--- src/rtl/tmr_counter_ctrl.sv ---
// Triple-modular-redundant up/down counter with per-replica fault tracking and voting.
// Optional macro TMR_RECOVER_EN: FAILED replicas that track the vote long enough rejoin it.
module tmr_counter_ctrl #(
  parameter int WIDTH        = 16,
  parameter int FAULT_THRESH = 4,
  parameter int ERRCNT_W     = 8
) (
  input  logic                clk,
  input  logic                rst,
  input  logic                enable,
  input  logic                up_down,
  input  logic                load,
  input  logic [WIDTH-1:0]    load_val,
  input  logic                sat_mode,
  input  logic                clr_status,
  output logic [WIDTH-1:0]    q_out,
  output logic                tc,
  output logic [2:0]          fault_vec,
  output logic [2:0]          failed_vec,
  output logic [ERRCNT_W-1:0] err_cnt,
  output logic                uncorrectable
);

  typedef enum logic [1:0] {ST_OK, ST_SUSPECT, ST_FAILED} state_e;

  localparam logic [3:0]       THRESH  = 4'(FAULT_THRESH);
  localparam logic [WIDTH-1:0] MAX_VAL = '1;

  logic [WIDTH-1:0]    r0_q, r1_q, r2_q;
  logic [WIDTH-1:0]    cnt_d, vote;
  logic [WIDTH-1:0]    rep [3];
  state_e              state_q [3];
  state_e              state_d [3];
  logic [3:0]          mc_q [3];
  logic [3:0]          mc_d [3];
  logic [ERRCNT_W-1:0] err_q, err_d;
  logic [2:0]          failed, mismatch;

  assign rep[0] = r0_q;
  assign rep[1] = r1_q;
  assign rep[2] = r2_q;

  always_comb begin
    for (int i = 0; i < 3; i++) begin
      failed[i]   = (state_q[i] == ST_FAILED);
      mismatch[i] = (rep[i] != vote);
    end
  end

  // Failed replicas are dropped; with one left out, a disagreement falls back to the lower index.
  always_comb begin
    vote          = r0_q;
    uncorrectable = 1'b0;
    case (failed)
      3'b000: vote = (r0_q & r1_q) | (r0_q & r2_q) | (r1_q & r2_q);
      3'b001: begin vote = r1_q; uncorrectable = (r1_q != r2_q); end
      3'b010: begin vote = r0_q; uncorrectable = (r0_q != r2_q); end
      3'b100: begin vote = r0_q; uncorrectable = (r0_q != r1_q); end
      3'b011: begin vote = r2_q; uncorrectable = 1'b1; end
      3'b101: begin vote = r1_q; uncorrectable = 1'b1; end
      3'b110: begin vote = r0_q; uncorrectable = 1'b1; end
      default: begin vote = r0_q; uncorrectable = 1'b1; end
    endcase
  end

  assign q_out      = vote;
  assign fault_vec  = mismatch & ~failed;
  assign failed_vec = failed;
  assign err_cnt    = err_q;

  always_comb begin
    cnt_d = vote;
    tc    = 1'b0;
    if (enable && load) begin
      cnt_d = load_val;
    end else if (enable) begin
      if (up_down) begin
        tc    = (vote == MAX_VAL);
        cnt_d = (sat_mode && vote == MAX_VAL) ? vote : vote + 1'b1;
      end else begin
        tc    = (vote == '0);
        cnt_d = (sat_mode && vote == '0) ? vote : vote - 1'b1;
      end
    end
  end

  always_comb begin
    err_d = err_q;
    if (clr_status)
      err_d = '0;
    else if (|fault_vec && err_q != '1)
      err_d = err_q + 1'b1;
  end

  always_comb begin
    for (int i = 0; i < 3; i++) begin
      state_d[i] = state_q[i];
      mc_d[i]    = mc_q[i];
      if (clr_status) begin
        state_d[i] = ST_OK;
        mc_d[i]    = '0;
      end else begin
        case (state_q[i])
          ST_OK: begin
            if (fault_vec[i]) begin
              if (THRESH == 4'd1) begin
                state_d[i] = ST_FAILED;
                mc_d[i]    = '0;
              end else begin
                state_d[i] = ST_SUSPECT;
                mc_d[i]    = 4'd1;
              end
            end
          end
          ST_SUSPECT: begin
            if (fault_vec[i]) begin
              if (mc_q[i] + 4'd1 == THRESH) begin
                state_d[i] = ST_FAILED;
                mc_d[i]    = '0;
              end else begin
                mc_d[i] = mc_q[i] + 4'd1;
              end
            end else begin
              state_d[i] = ST_OK;
              mc_d[i]    = '0;
            end
          end
          ST_FAILED: begin
`ifdef TMR_RECOVER_EN
            // In FAILED the mismatch counter is reused to count consecutive matches.
            if (mismatch[i]) begin
              mc_d[i] = '0;
            end else if (mc_q[i] + 4'd1 == THRESH) begin
              state_d[i] = ST_OK;
              mc_d[i]    = '0;
            end else begin
              mc_d[i] = mc_q[i] + 4'd1;
            end
`endif
          end
          default: begin
            state_d[i] = ST_OK;
            mc_d[i]    = '0;
          end
        endcase
      end
    end
  end

  // Every replica, healthy or not, is rewritten from the vote so upsets scrub in one cycle.
  always_ff @(posedge clk or posedge rst) begin
    if (rst) begin
      r0_q  <= '0;
      r1_q  <= '0;
      r2_q  <= '0;
      err_q <= '0;
      for (int i = 0; i < 3; i++) begin
        state_q[i] <= ST_OK;
        mc_q[i]    <= '0;
      end
    end else begin
      r0_q  <= cnt_d;
      r1_q  <= cnt_d;
      r2_q  <= cnt_d;
      err_q <= err_d;
      for (int i = 0; i < 3; i++) begin
        state_q[i] <= state_d[i];
        mc_q[i]    <= mc_d[i];
      end
    end
  end

endmodule

--- config.mk ---
export PLATFORM = asap7
export DESIGN_NAME = tmr_counter_ctrl
export DESIGN_NICKNAME = d
export VERILOG_FILES = /design/src/rtl/tmr_counter_ctrl.sv
export SDC_FILE = /design/constraint.sdc
export NUM_CORES = 1
export LEC_CHECK = 0
export BUFFER_PORTS_ARGS = -buffer_cell BUFx2_ASAP7_75t_R
export CAP_MARGIN = 15
export CELL_PAD_IN_SITES_DETAIL_PLACEMENT = 0
export CELL_PAD_IN_SITES_GLOBAL_PLACEMENT = 1
export CORE_MARGIN = 1
export CORE_UTILIZATION = 43
export CORNER = WC
export CTS_BUF_LIST = BUFx4_ASAP7_75t_R BUFx8_ASAP7_75t_R
export CTS_CLUSTER_DIAMETER = 10
export DETAILED_ROUTE_END_ITERATION = 7
export PLACE_DENSITY_LB_ADDON = 0.1
export REMOVE_ABC_BUFFERS = 1
export SYNTH_ARGS = -nofsm -noshare
export SYNTH_HDL_FRONTEND = slang
export SYNTH_SLANG_ARGS = --single-unit
--- constraint.sdc ---
# times in ps, capacitances in fF
create_clock -name clk -period 693 [get_ports clk]
set_input_delay 103.95 -clock clk [delete_from_list [all_inputs] [get_ports clk]]
set_output_delay 103.95 -clock clk [all_outputs]
set_load 1 [all_outputs]
# ---- Yosys cells after proc, flatten, opt, wreduce, memory -nomap -nowiden
# Cells that the tools add are included.
dict set report op_classes {
  add_sub_neg 6
  eq_ne 24
  mux 42
  bitwise_logic 5
  reduce_logical 18
}
# cell count
set op_table {}
lappend op_table {{$mux 16} 6}
lappend op_table {{$mux 4} 12}
lappend op_table {{$pmux 4 s3} 3}
lappend op_table {{$or 16x16->16} 2}
lappend op_table {{$mux 2} 12}
lappend op_table {{$pmux 2 s3} 3}
lappend op_table {{$add 16x1->16 const B} 1}
lappend op_table {{$and 16x16->16} 1}
lappend op_table {{$eq 16x16->1 const B} 1}
lappend op_table {{$logic_not 16->1} 1}
lappend op_table {{$mux 8} 2}
lappend op_table {{$ne 16x16->1} 1}
lappend op_table {{$sub 16x1->16 const B} 1}
lappend op_table {{$add 4x1->4 const B} 3}
lappend op_table {{$eq 4x3->1 const B} 3}
lappend op_table {{$ne 4x4->1 const B} 3}
lappend op_table {{$ne 3x3->1 const B} 3}
lappend op_table {{$reduce_and 3->1} 3}
lappend op_table {{$add 8x1->8 const B} 1}
lappend op_table {{$ne 8x8->1 const B} 1}
lappend op_table {{$eq 2x1->1 const B} 3}
lappend op_table {{$eq 2x2->1 const B} 3}
lappend op_table {{$logic_not 2->1} 3}
lappend op_table {{$ne 2x2->1 const B} 3}
lappend op_table {{12 further kinds} 20}
dict set report totals {
  ff_bits 42
  inputBits 23
  output_inout_bits 32
  elab_cells 103
}

# ---- Longest topological paths before layout
# Gate-level depths: netlist (run 1).
dict set report depth {
  word_depth 10
  depth_mapped 8
  mapped_depth_nobuf 6
}

# ---- Least setup slack after synthesis (run 1)
# Ideal clock, no wire load.
dict set report synth_path {
  kind {reg2reg}
  from {reg r2_q[3]}
  to {reg r2_q[13]}
  setup_time_ps 35.5
  arrival_time_ps 496.4
  t_required_ps 657.5
  slack_ps 161.1
  path_stages_with_launch 8
  path_buffers 2
  period_less_slack_ps 531.9
  path_cell_list {DFFASRHQNx1 > BUFx6f > OR4x2 > OR3x2 > OR5x1 > NAND3x2 > BUFx6f > AO221x2}
}
dict set report synth_via {
  elab_chain_len 10
  word_cells_on_any_way 15
  cone_classes {add/sub: 2; eq/ne: 1; mux: 6; bitwise: 3; reduce/logical: 3}
}
# element line_no
set synth_lines {}
lappend synth_lines {{start, declared} 29} ;# logic [WIDTH-1:0] r0_q, r1_q, r2_q;
lappend synth_lines {{start signal, assigned} 164} ;# r2_q <= cnt_d;
lappend synth_lines {{$and 16x16->16} 55} ;# 3'b000: vote = (r0_q & r1_q) | (r0_q & r2_q) | (r1_q & r2_q);
lappend synth_lines {{$or 16x16->16 (2 in series)} 55}
lappend synth_lines {{$mux 16 *} n/a}
lappend synth_lines {{parallel branches: the longest is 3 deep, another holds $sub 16x1->16} n/a}
lappend synth_lines {{$mux 16 *} 77} ;# if (up_down) begin
lappend synth_lines {{$mux 16 *} 76} ;# end else if (enable) begin
lappend synth_lines {{$mux 16 *} 74} ;# if (enable && load) begin
# Mark *: on every way between the ends.
# A chain may end at the register's enable or synchronous reset.

# ---- Worst setup path after layout (run 1)
dict set report layout_path {
  from {reg r2_q[1]}
  to {out tc}
}
dict set report layout_via {
  elab_chain_len 8
  word_cells_on_any_way 9
  cone_classes {eq/ne: 1; mux: 4; bitwise: 3; reduce/logical: 1}
}
# element line_no
set layout_lines {}
lappend layout_lines {{$and 16x16->16} 55}
lappend layout_lines {{$or 16x16->16 (2 in series)} 55}
lappend layout_lines {{$mux 16 *} n/a}
lappend layout_lines {{$eq 16x16->1 / $logic_not 16->1 (equally long branches)} {78, 81}}
lappend layout_lines {{$mux 1 *} 77}
lappend layout_lines {{$mux 1 *} 76}
lappend layout_lines {{$mux 1 *} 74}
lappend layout_lines {{end, declared} 17} ;# output logic tc,
# Every way passes the cells marked *; elsewhere a longest branch is shown, timed or not.

==> key figures, run 1 <==
Power
  – Sequential group share of total power: 38.5%
  – Max IR drop VDD: 0.000868 V
  – Proportion of power drawn by the clock network: 21.1%
  – Combinational power share: 40.4%
  – Pint: 49.6 uW
  – Switch Pwr: 31.4 uW
  – P_leak: 311 nW
  – Power density cells: 2390 nW/um^2
  – Sw Ratio: 38.6%

STA
  – Setup TNS: 0 ps
  – Final Slew Violations: 0
  – Slew of the pin with the lowest slew margin: 171 ps
  – Final period utilization: 94.8%
  – Count of final setup violators: 0
  – Min cycle time layout: 657 ps
  – Max Fclk: 1520 MHz
  – RSZ-0062 raised after global routing: no
  – Slew HR: 46.6%
  – Final Hold Viols: 0
  – Worst Skew: 4.33 ps

Setup path
  – Crit Path Class: flip-flop to output port
  – Crit-path cells: OR4x2, OR3x2, NOR2x1, AND5x1, OA21x2, BUFx2
  – Critical Path Max Stage Delay: 135 ps
  – Slowest CP cell: DFFASRHQNx1
  – Crit-path max FO: 8
  – Setup crit start: r2_q[1]
  – RR Startpoint: r2_q[1]
  – CP Launch Type: flip-flop
  – Worst Path Arrival: 553 ps
  – Req. time, crit path: 589 ps
  – CP endpoint kind: output port

Min path
  – Hold crit path type: primary input to flip-flop
  – HP Start: clr_status

Synthesis
  – Synth Warn #: 1
  – Synth area leader: DFFASRHQNx1
  – Synth top area share: 31.5%
  – Synth Register Bits: 24
  – Sequential-to-total area share from yosys stat: 31.5%
  – Cell Area, Synth: 28.9 um^2
  – Synth top cells by count: INVx1 (30), DFFASRHQNx1 (24), AND3x1 (22), BUFx2 (22)
  – Avg Inst Size Synth: 0.127 um^2
  – Main synth FF type: DFFASRHQNx1
  – Post-synthesis async set-or-reset flop share: 100%
  – Yosys cell types: 32
  – Syn Inst Count: 228
  – Top cells by area, synth: DFFASRHQNx1 (32%), AND3x1 (6.7%), XNOR2x2 (6.1%), BUFx2 (5.6%), OA21x2 (4.6%)
  – Cell with the most instances after synthesis: INVx1

Clock tree
  – Clock-pin slew on the worst setup and hold paths: 41 ps
  – H-tree depth: 1
  – Num CTS Buffers: 3
  – CTS hold repair buffers: 0
  – CTS tree: done
  – Clk buf depth: 2
  – Clock Sinks: 24
  – Clock Latency Late Sink: 78 ps
  – CTS resizes: 0
  – Root Buffer: BUFx4
  – Setup bufs post-CTS: 0

Global routing
  – Grt ovf: 0
  – First-pass GRT wire length: 1.03 mm
  – Number of global-route vias before repair: 2140
  – Global Route Usage Sum: 7.97%
  – Largest net degree at the start of global routing: 25

Floorplanning
  – Die Wd: 10.2 um
  – Die Span Y: 10.2 um
  – Initial Utilization: 43.7%
  – Ports: 55
  – Row cnt: 30
  – Core ar.: 66.0 um^2
  – Full die area: 104 um^2

Route
  – Antenna viol nets, final: 0
  – Wire per inst: 1.93 um
  – DRC viols: 0
  – DR pass1 iterations: 4
  – Via/cell ratio: 6.95
  – WL final: 671 um
  – Initial DRC count: 86
  – Vias: 2417

Final layout
  – Final std cells w/o fill: 348
  – Layout Nets: 312
  – Ratio of cells with drive above 1 in the final layout: 34.7%
  – Antenna cell count: 0
  – P&R area growth vs syn: 17.6%

Placement
  – Port Buffers: 47
  – Routability cong.: 0.531
  – Detailed Place HPWL: 478 um
  – Cell Count Post-Placement: 344

Outcome
  – Status: completed

Flow run
  – Maxcap violations: 0
==> worst paths after layout <==
path	endpoint	slack, ps	depth (start not counted)
setup / recovery	tc	36	6
hold / removal	err_cnt[3]	62	2
setup reg to reg	r2_q[0]	109	6
hold reg to reg	err_cnt[7]	80	1
max in group asynchronous	err_cnt[5]	568	3
min in group asynchronous	r2_q[4]	83	3
==> critical path, delay by kind of cell (launching register included) <==
| kind | cells | cell delay (ps) |
|---|---|---|
| AO/OA/AOI/OAI | 1 | 36 |
| AND/OR/NAND/NOR | 4 | 273 |
| flip-flops | 1 | 135 |
| buffers and inverters | 1 | 28 |
==> logic make-up after synthesis <==
group	share of synthesized area, %
AOI/OAI and AO/OA	22.1
other	0.303
buffers and inverters	12.3
xor gates and xnor gates	6.11
and+or+nand+nor	27.6
DFF	31.5
==> flip-flops by register name (all words and copies together), names as in the netlist <==
name / count
err_cnt: 8
r2_q: 16
==> per-layer routing <==
layer / track usage [%] / routed length, um
M7: 0 / 0
M6: 0 / 0
M5: 2.39 / 28
M2: 19.2 / 263
M4: 2.54 / 74
M3: 14.9 / 305
==> metrics by stage <==
step / hold WS (ps) / area (um^2) / worst slack [ps] / power, mW / util, %
2_1_floorplan: 77.5 / 27.9 / 150 / 0.0544 / -
3_3_place_gp: 80.7 / 33.6 / 117 / 0.0646 / 50.8
3_5_place_dp: 81.9 / 33.6 / 112 / 0.0646 / 50.8
4_1_cts: 61.0 / 33.9 / 37.6 / 0.0818 / 51.4
5_1_grt: 60.9 / 33.9 / 19.3 / 0.0849 / 51.4
6_report: 62.3 / 33.9 / 36.2 / 0.0813 / 51.4
==> area by class of cell <==
class	count	area, um^2
Tap cell	60	1.75
Clock buffer	3	0.306
Tie cell	31	1.36
Clock inverter	1	0.0729
Inverter	30	1.31
Sequential cell	24	9.10
Timing Repair Buffer	54	3.94
Fill cell	418	32.1
Multi-Input combinational cell	145	16.1
==> power groups by stage <==
stage | logic, mW | registers, mW | clock network, mW
after floorplan | 0.0218 | 0.0325 | 0
after global placement | 0.0328 | 0.0318 | 0
after detailed placement | 0.0328 | 0.0319 | 0
after CTS | 0.0329 | 0.0312 | 0.0177
after global routing | 0.0347 | 0.0316 | 0.0187
final | 0.0329 | 0.0313 | 0.0172
==> layout by cell type (no fill, tap or decap), types with 9 or more instances in the layout <==
master and count:
AND3x1 22, BUFx2 54, INVx1 30, NOR2x1 13, XNOR2x2 11, OA21x2 13, TIEHIx1 24, DFFASRHQNx1 24
NAND2x1 9
Note: power is estimated with default switching activity, not from simulation.
==> inputs of run 2 (changes only) <==
Settings changed: CORE_UTILIZATION 43 to 39.
Clock period 693 ps to 590 ps, I/O delays scaled along.
==> key figures, run 2 (synthesis gave the netlist of run 1 again) <==
Floorplanning
  – Die Wd: 10.6 um
  – Row cnt: 31
  – Core ar.: 71.4 um^2
  – Full die area: 112 um^2
  – Ports: 55
  – Initial Utilization: 40.4%
  – Die Span Y: 10.6 um

Setup path
  – Worst Path Arrival: 492 ps
  – RR Startpoint: r2_q[0]
  – CP delay by family, top: simple AND/OR/NAND/NOR gates
  – Reg-to-reg slack, setup: 58 ps
  – Req. time, crit path: 501 ps
  – Crit Path Class: flip-flop to output port
  – Critical Path Max Stage Delay: 108 ps
  – Slowest CP cell: DFFASRHQNx1
  – Crit-path cells: OR4x2, OR3x2, NOR2x1, AND5x1, OA21x2, BUFx2
  – R2R depth: 6
  – CP Launch Type: flip-flop
  – CP bufs+invs: 1
  – CP endpoint kind: output port
  – Crit-path max FO: 7
  – Capture point of the worst reg-to-reg path: r2_q[1]

STA
  – Final Slew Violations: 0
  – Max Fclk: 1720 MHz
  – Slew of the pin with the lowest slew margin: 169 ps
  – Count of final setup violators: 0
  – Final Hold Viols: 0
  – Slew HR: 47.2%
  – RSZ-0062 raised after global routing: no
  – Min cycle time layout: 581 ps
  – Final period utilization: 98.4%
  – Setup TNS: 0 ps
  – Worst Skew: 4.15 ps

Final layout
  – Filler Cells Inserted: 456
  – Most frequent cells in the layout: BUFx2 (66), INVx1 (30), DFFASRHQNx1 (24), TIEHIx1 (24), AND3x1 (22)
  – P&R area growth vs syn: 21.2%
  – Largest Register: r2_q
  – Commonest non-fill, non-tap cell in the layout: BUFx2
  – Layout Nets: 324
  – Ratio of cells with drive above 1 in the final layout: 37.3%
  – Antenna cell count: 0
  – Multi-input gate area: 16.1 um^2
  – Number of flip-flops in the largest register: 16
  – Register area: 9.10 um^2
  – Final Core Density: 49.0%

Route
  – Wire per inst: 1.94 um
  – Via/cell ratio: 6.83
  – M2 WL: 297 um
  – Antenna viol nets, final: 0
  – Vias: 2474
  – DR pass1 iterations: 3
  – M4 wire length: 72 um
  – Initial DRC count: 48
  – DRC viols: 0
  – M3 routed WL: 307 um
  – WL final: 704 um

Placement
  – Detailed Place HPWL: 531 um
  – Routability cong.: 0.538
  – Port Buffers: 47

Min path
  – Hold crit path type: primary input to flip-flop
  – HP Start: clr_status
  – Hold path endpoint: err_cnt[0]
  – Hold Path Stages: 2

Power
  – P_leak: 325 nW
  – Pint: 63.9 uW
  – Proportion of power drawn by the clock network: 23.1%
  – Combinational power share: 43.8%
  – Sequential group share of total power: 33.1%
  – Switch Pwr: 37.2 uW
  – Power density cells: 2900 nW/um^2
  – Max IR drop VDD: 0.000739 V
  – Sw Ratio: 36.7%

Clock tree
  – H-tree depth: 1
  – Root Buffer: BUFx4
  – Clock-pin slew on the worst setup and hold paths: 40 ps
  – CTS resizes: 0
  – Clk buf depth: 2
  – Setup bufs post-CTS: 0
  – Clock Sinks: 24
  – Num CTS Buffers: 3
  – Clock Latency Late Sink: 77 ps
  – CTS tree: done
  – CTS hold repair buffers: 0

Global routing
  – Number of global-route vias before repair: 2315
  – First-pass GRT wire length: 1.10 mm
  – Grt ovf: 0
  – Largest net degree at the start of global routing: 25
  – Global Route Usage Sum: 7.69%

Outcome
  – Status: completed

Flow run
  – Maxcap violations: 0
[run 2: layout make-up]
type	count	area share, %
Multi-Input combinational cell	145	46.1
Inverter	30	3.75
Timing Repair Buffer	66	13.8
Tie cell	31	3.88
Clock buffer	4	1.38
Tap cell	62	5.17
Sequential cell	24	26.0
[run 2: per-stage QoR]
| stage | instances | power (mW) | setup slack [ps] | hold WS (ps) | area [um^2] |
|---|---|---|---|---|---|
| final | 362 | 0.101 | 9.16 | 49.1 | 35.0 |
| after global routing | 362 | 0.105 | 0.706 | 49.8 | 35.0 |
| after CTS | 362 | 0.101 | 11.6 | 49.8 | 35.0 |
| after detailed placement | 358 | 0.0785 | 67.1 | 81.4 | 34.5 |
| after global placement | 358 | 0.0787 | 71.6 | 80.6 | 34.5 |
| after floorplan | 230 | 0.0638 | 46.9 | 77.5 | 27.9 |
[run 2: worst reg2reg max path: stages, from the launching register on]
cell         delay (ps)
DFFASRHQNx1         108
OR4x2                78
OR3x2                73
OR5x1                94
NAND3x2              69
AO221x1              55
OA21x2               32
[run 2: power by group through the flow]
stage,clock network [mW],logic [mW],registers (mW)
5_1_grt,0.0245,0.0467,0.0339
6_report,0.0234,0.0444,0.0336
4_1_cts,0.0235,0.0443,0.0336
3_5_place_dp,0,0.0441,0.0343
2_1_floorplan,0,0.0256,0.0382
3_3_place_gp,0,0.0443,0.0344
[run 2: routing by layer]
layer / vias to the layer above / GRT usage [%] / share of wire [%]
M7: - / 0 / 0
M1: 922 / - / -
M5: 0 / 2.11 / 3.7
M4: 32 / 2.07 / 10
M3: 160 / 14.2 / 44
M2: 1360 / 19.3 / 42
M6: 0 / 0 / 0
[run 2: how the worst max path moves through the flow]
stage                     endpoint  slack (ps)  startpoint  cells after the start
final                           tc           9     r2_q[0]                      6
after global routing            tc         0.7     r2_q[0]                      6
after CTS                       tc          12     r2_q[0]                      6
after detailed placement   r2_q[0]          67     r2_q[0]                      6
after global placement     r2_q[0]          72     r2_q[0]                      6
after floorplan            r2_q[0]          47     r2_q[1]                      6
==> inputs of run 3 (changes only) <==
Settings changed: CORE_UTILIZATION 39 to 47.
Clock period 590 ps to 709 ps, I/O delays scaled along.
==> key figures, run 3 (synthesis gave the netlist of run 1 again) <==
Global routing
  – Global Route Usage Sum: 8.16%
  – Largest net degree at the start of global routing: 25
  – Number of global-route vias before repair: 2156
  – Grt ovf: 0
  – First-pass GRT wire length: 1.04 mm

STA
  – Slew HR: 46.0%
  – Min cycle time layout: 655 ps
  – Final period utilization: 92.4%
  – Final Slew Violations: 0
  – Final WS setup: 53.8 ps
  – Setup TNS: 0 ps
  – Count of final setup violators: 0
  – RSZ-0062 raised after global routing: no
  – Max Fclk: 1530 MHz
  – Worst Skew: 5.13 ps
  – Slew of the pin with the lowest slew margin: 173 ps
  – Final Hold Viols: 0

Final layout
  – Ratio of cells with drive above 1 in the final layout: 34.3%
  – Commonest non-fill, non-tap cell in the layout: BUFx2
  – P&R area growth vs syn: 16.7%
  – Layout Nets: 310
  – Finished Cell Area: 33.7 um^2
  – Antenna cell count: 0
  – Most frequent cells in the layout: BUFx2 (52), INVx1 (30), DFFASRHQNx1 (24), TIEHIx1 (24), AND3x1 (22)
  – Number of flip-flops in the largest register: 16
  – Largest Register: r2_q
  – Final std cells w/o fill: 342

Power
  – Switch Pwr: 30.4 uW
  – Max IR drop VDD: 0.000633 V
  – Pint: 48.3 uW
  – Power density cells: 2350 nW/um^2
  – P_leak: 309 nW
  – Sequential group share of total power: 40.1%
  – Combinational power share: 38.9%
  – Proportion of power drawn by the clock network: 21.0%
  – Sw Ratio: 38.5%

Clock tree
  – Clock-pin slew on the worst setup and hold paths: 41 ps
  – Root Buffer: BUFx4
  – Clock Latency Late Sink: 78 ps
  – Setup bufs post-CTS: 0
  – CTS hold repair buffers: 0
  – Clk buf depth: 2
  – Clock Sinks: 24
  – CTS resizes: 0
  – CTS tree: done
  – H-tree depth: 1
  – Num CTS Buffers: 3

Flow run
  – Maxcap violations: 0

Floorplanning
  – Die Span Y: 9.84 um
  – Die Wd: 9.84 um
  – Core ar.: 58.8 um^2
  – Initial Utilization: 49.1%
  – Row cnt: 28
  – Ports: 55
  – Full die area: 96.7 um^2

Route
  – DRC viols: 0
  – Via/cell ratio: 7.06
  – Wire per inst: 1.92 um
  – Antenna viol nets, final: 0
  – Vias: 2415
  – WL final: 656 um
  – DR pass1 iterations: 4
  – Initial DRC count: 67

Setup path
  – Setup crit start: r2_q[1]
  – Crit Path Class: flip-flop to output port
  – Crit-path max FO: 8
  – CP endpoint kind: output port
  – CP Launch Type: flip-flop
  – Worst Path Arrival: 549 ps
  – RR Startpoint: r2_q[1]
  – Req. time, crit path: 603 ps

Placement
  – Cell Count Post-Placement: 338
  – Detailed Place HPWL: 468 um
  – Routability cong.: 0.523
  – Pre-CTS WS: 127 ps
  – Cell Area, Placed: 33.3 um^2
  – Port Buffers: 47

Outcome
  – Status: completed

Min path
  – Hold crit path type: primary input to flip-flop
  – HP Start: clr_status
run 3: worst paths after layout:
path	to	slack [ps]	depth (start not counted)
worst max-delay path	tc	54	6
worst min-delay path	err_cnt[6]	65	2
worst max register to register	r2_q[1]	124	6
worst min register to register	err_cnt[1]	80	1
max in group asynchronous	r2_q[9]	581	3
min in group asynchronous	r2_q[10]	86	3
run 3: stage by stage:
stage	hold WS, ps	total power [mW]	util [%]
after global routing	64.8	0.0820	57.3
final	64.6	0.0790	57.3
after detailed placement	81.2	0.0628	56.6
after global placement	80.9	0.0628	56.6
after floorplan	77.5	0.0532	-
after CTS	65.2	0.0791	57.3
run 3: metal layers:
layer | track usage [%] | part of all wire [%] | wire, um
M7 | 0 | 0 | 0
M6 | 0 | 0 | 0
M5 | 2.08 | 3.0 | 20
M4 | 2.46 | 11 | 75
M3 | 15.1 | 45 | 294
M2 | 20.2 | 41 | 266
run 3: area by class of cell:
| cell class | instances | area, um^2 |
|---|---|---|
| timing repair buffer | 52 | 3.79 |
| tie | 31 | 1.36 |
| multi-input combinational | 145 | 16.1 |
| clock buffer | 3 | 0.306 |
| clock inverter | 1 | 0.0729 |
| sequential | 24 | 9.10 |
| tap | 56 | 1.63 |
| inverter | 30 | 1.31 |
| fill | 370 | 25.1 |
run 3: power by group through the flow:
stage / Sequential, mW / Clock (mW) / Combinational (mW)
final: 0.0317 / 0.0166 / 0.0307
after global routing: 0.0320 / 0.0176 / 0.0324
after CTS: 0.0316 / 0.0169 / 0.0307
after detailed placement: 0.0322 / 0 / 0.0305
after global placement: 0.0322 / 0 / 0.0307
after floorplan: 0.0318 / 0 / 0.0214
run 3: critical path, cell delays in order, from the launching register on:
cell and delay, ps:
DFFASRHQNx1 136, OR4x2 100, OR3x2 76, NOR2x1 30, AND5x1 66, OA21x2 34, BUFx2 27
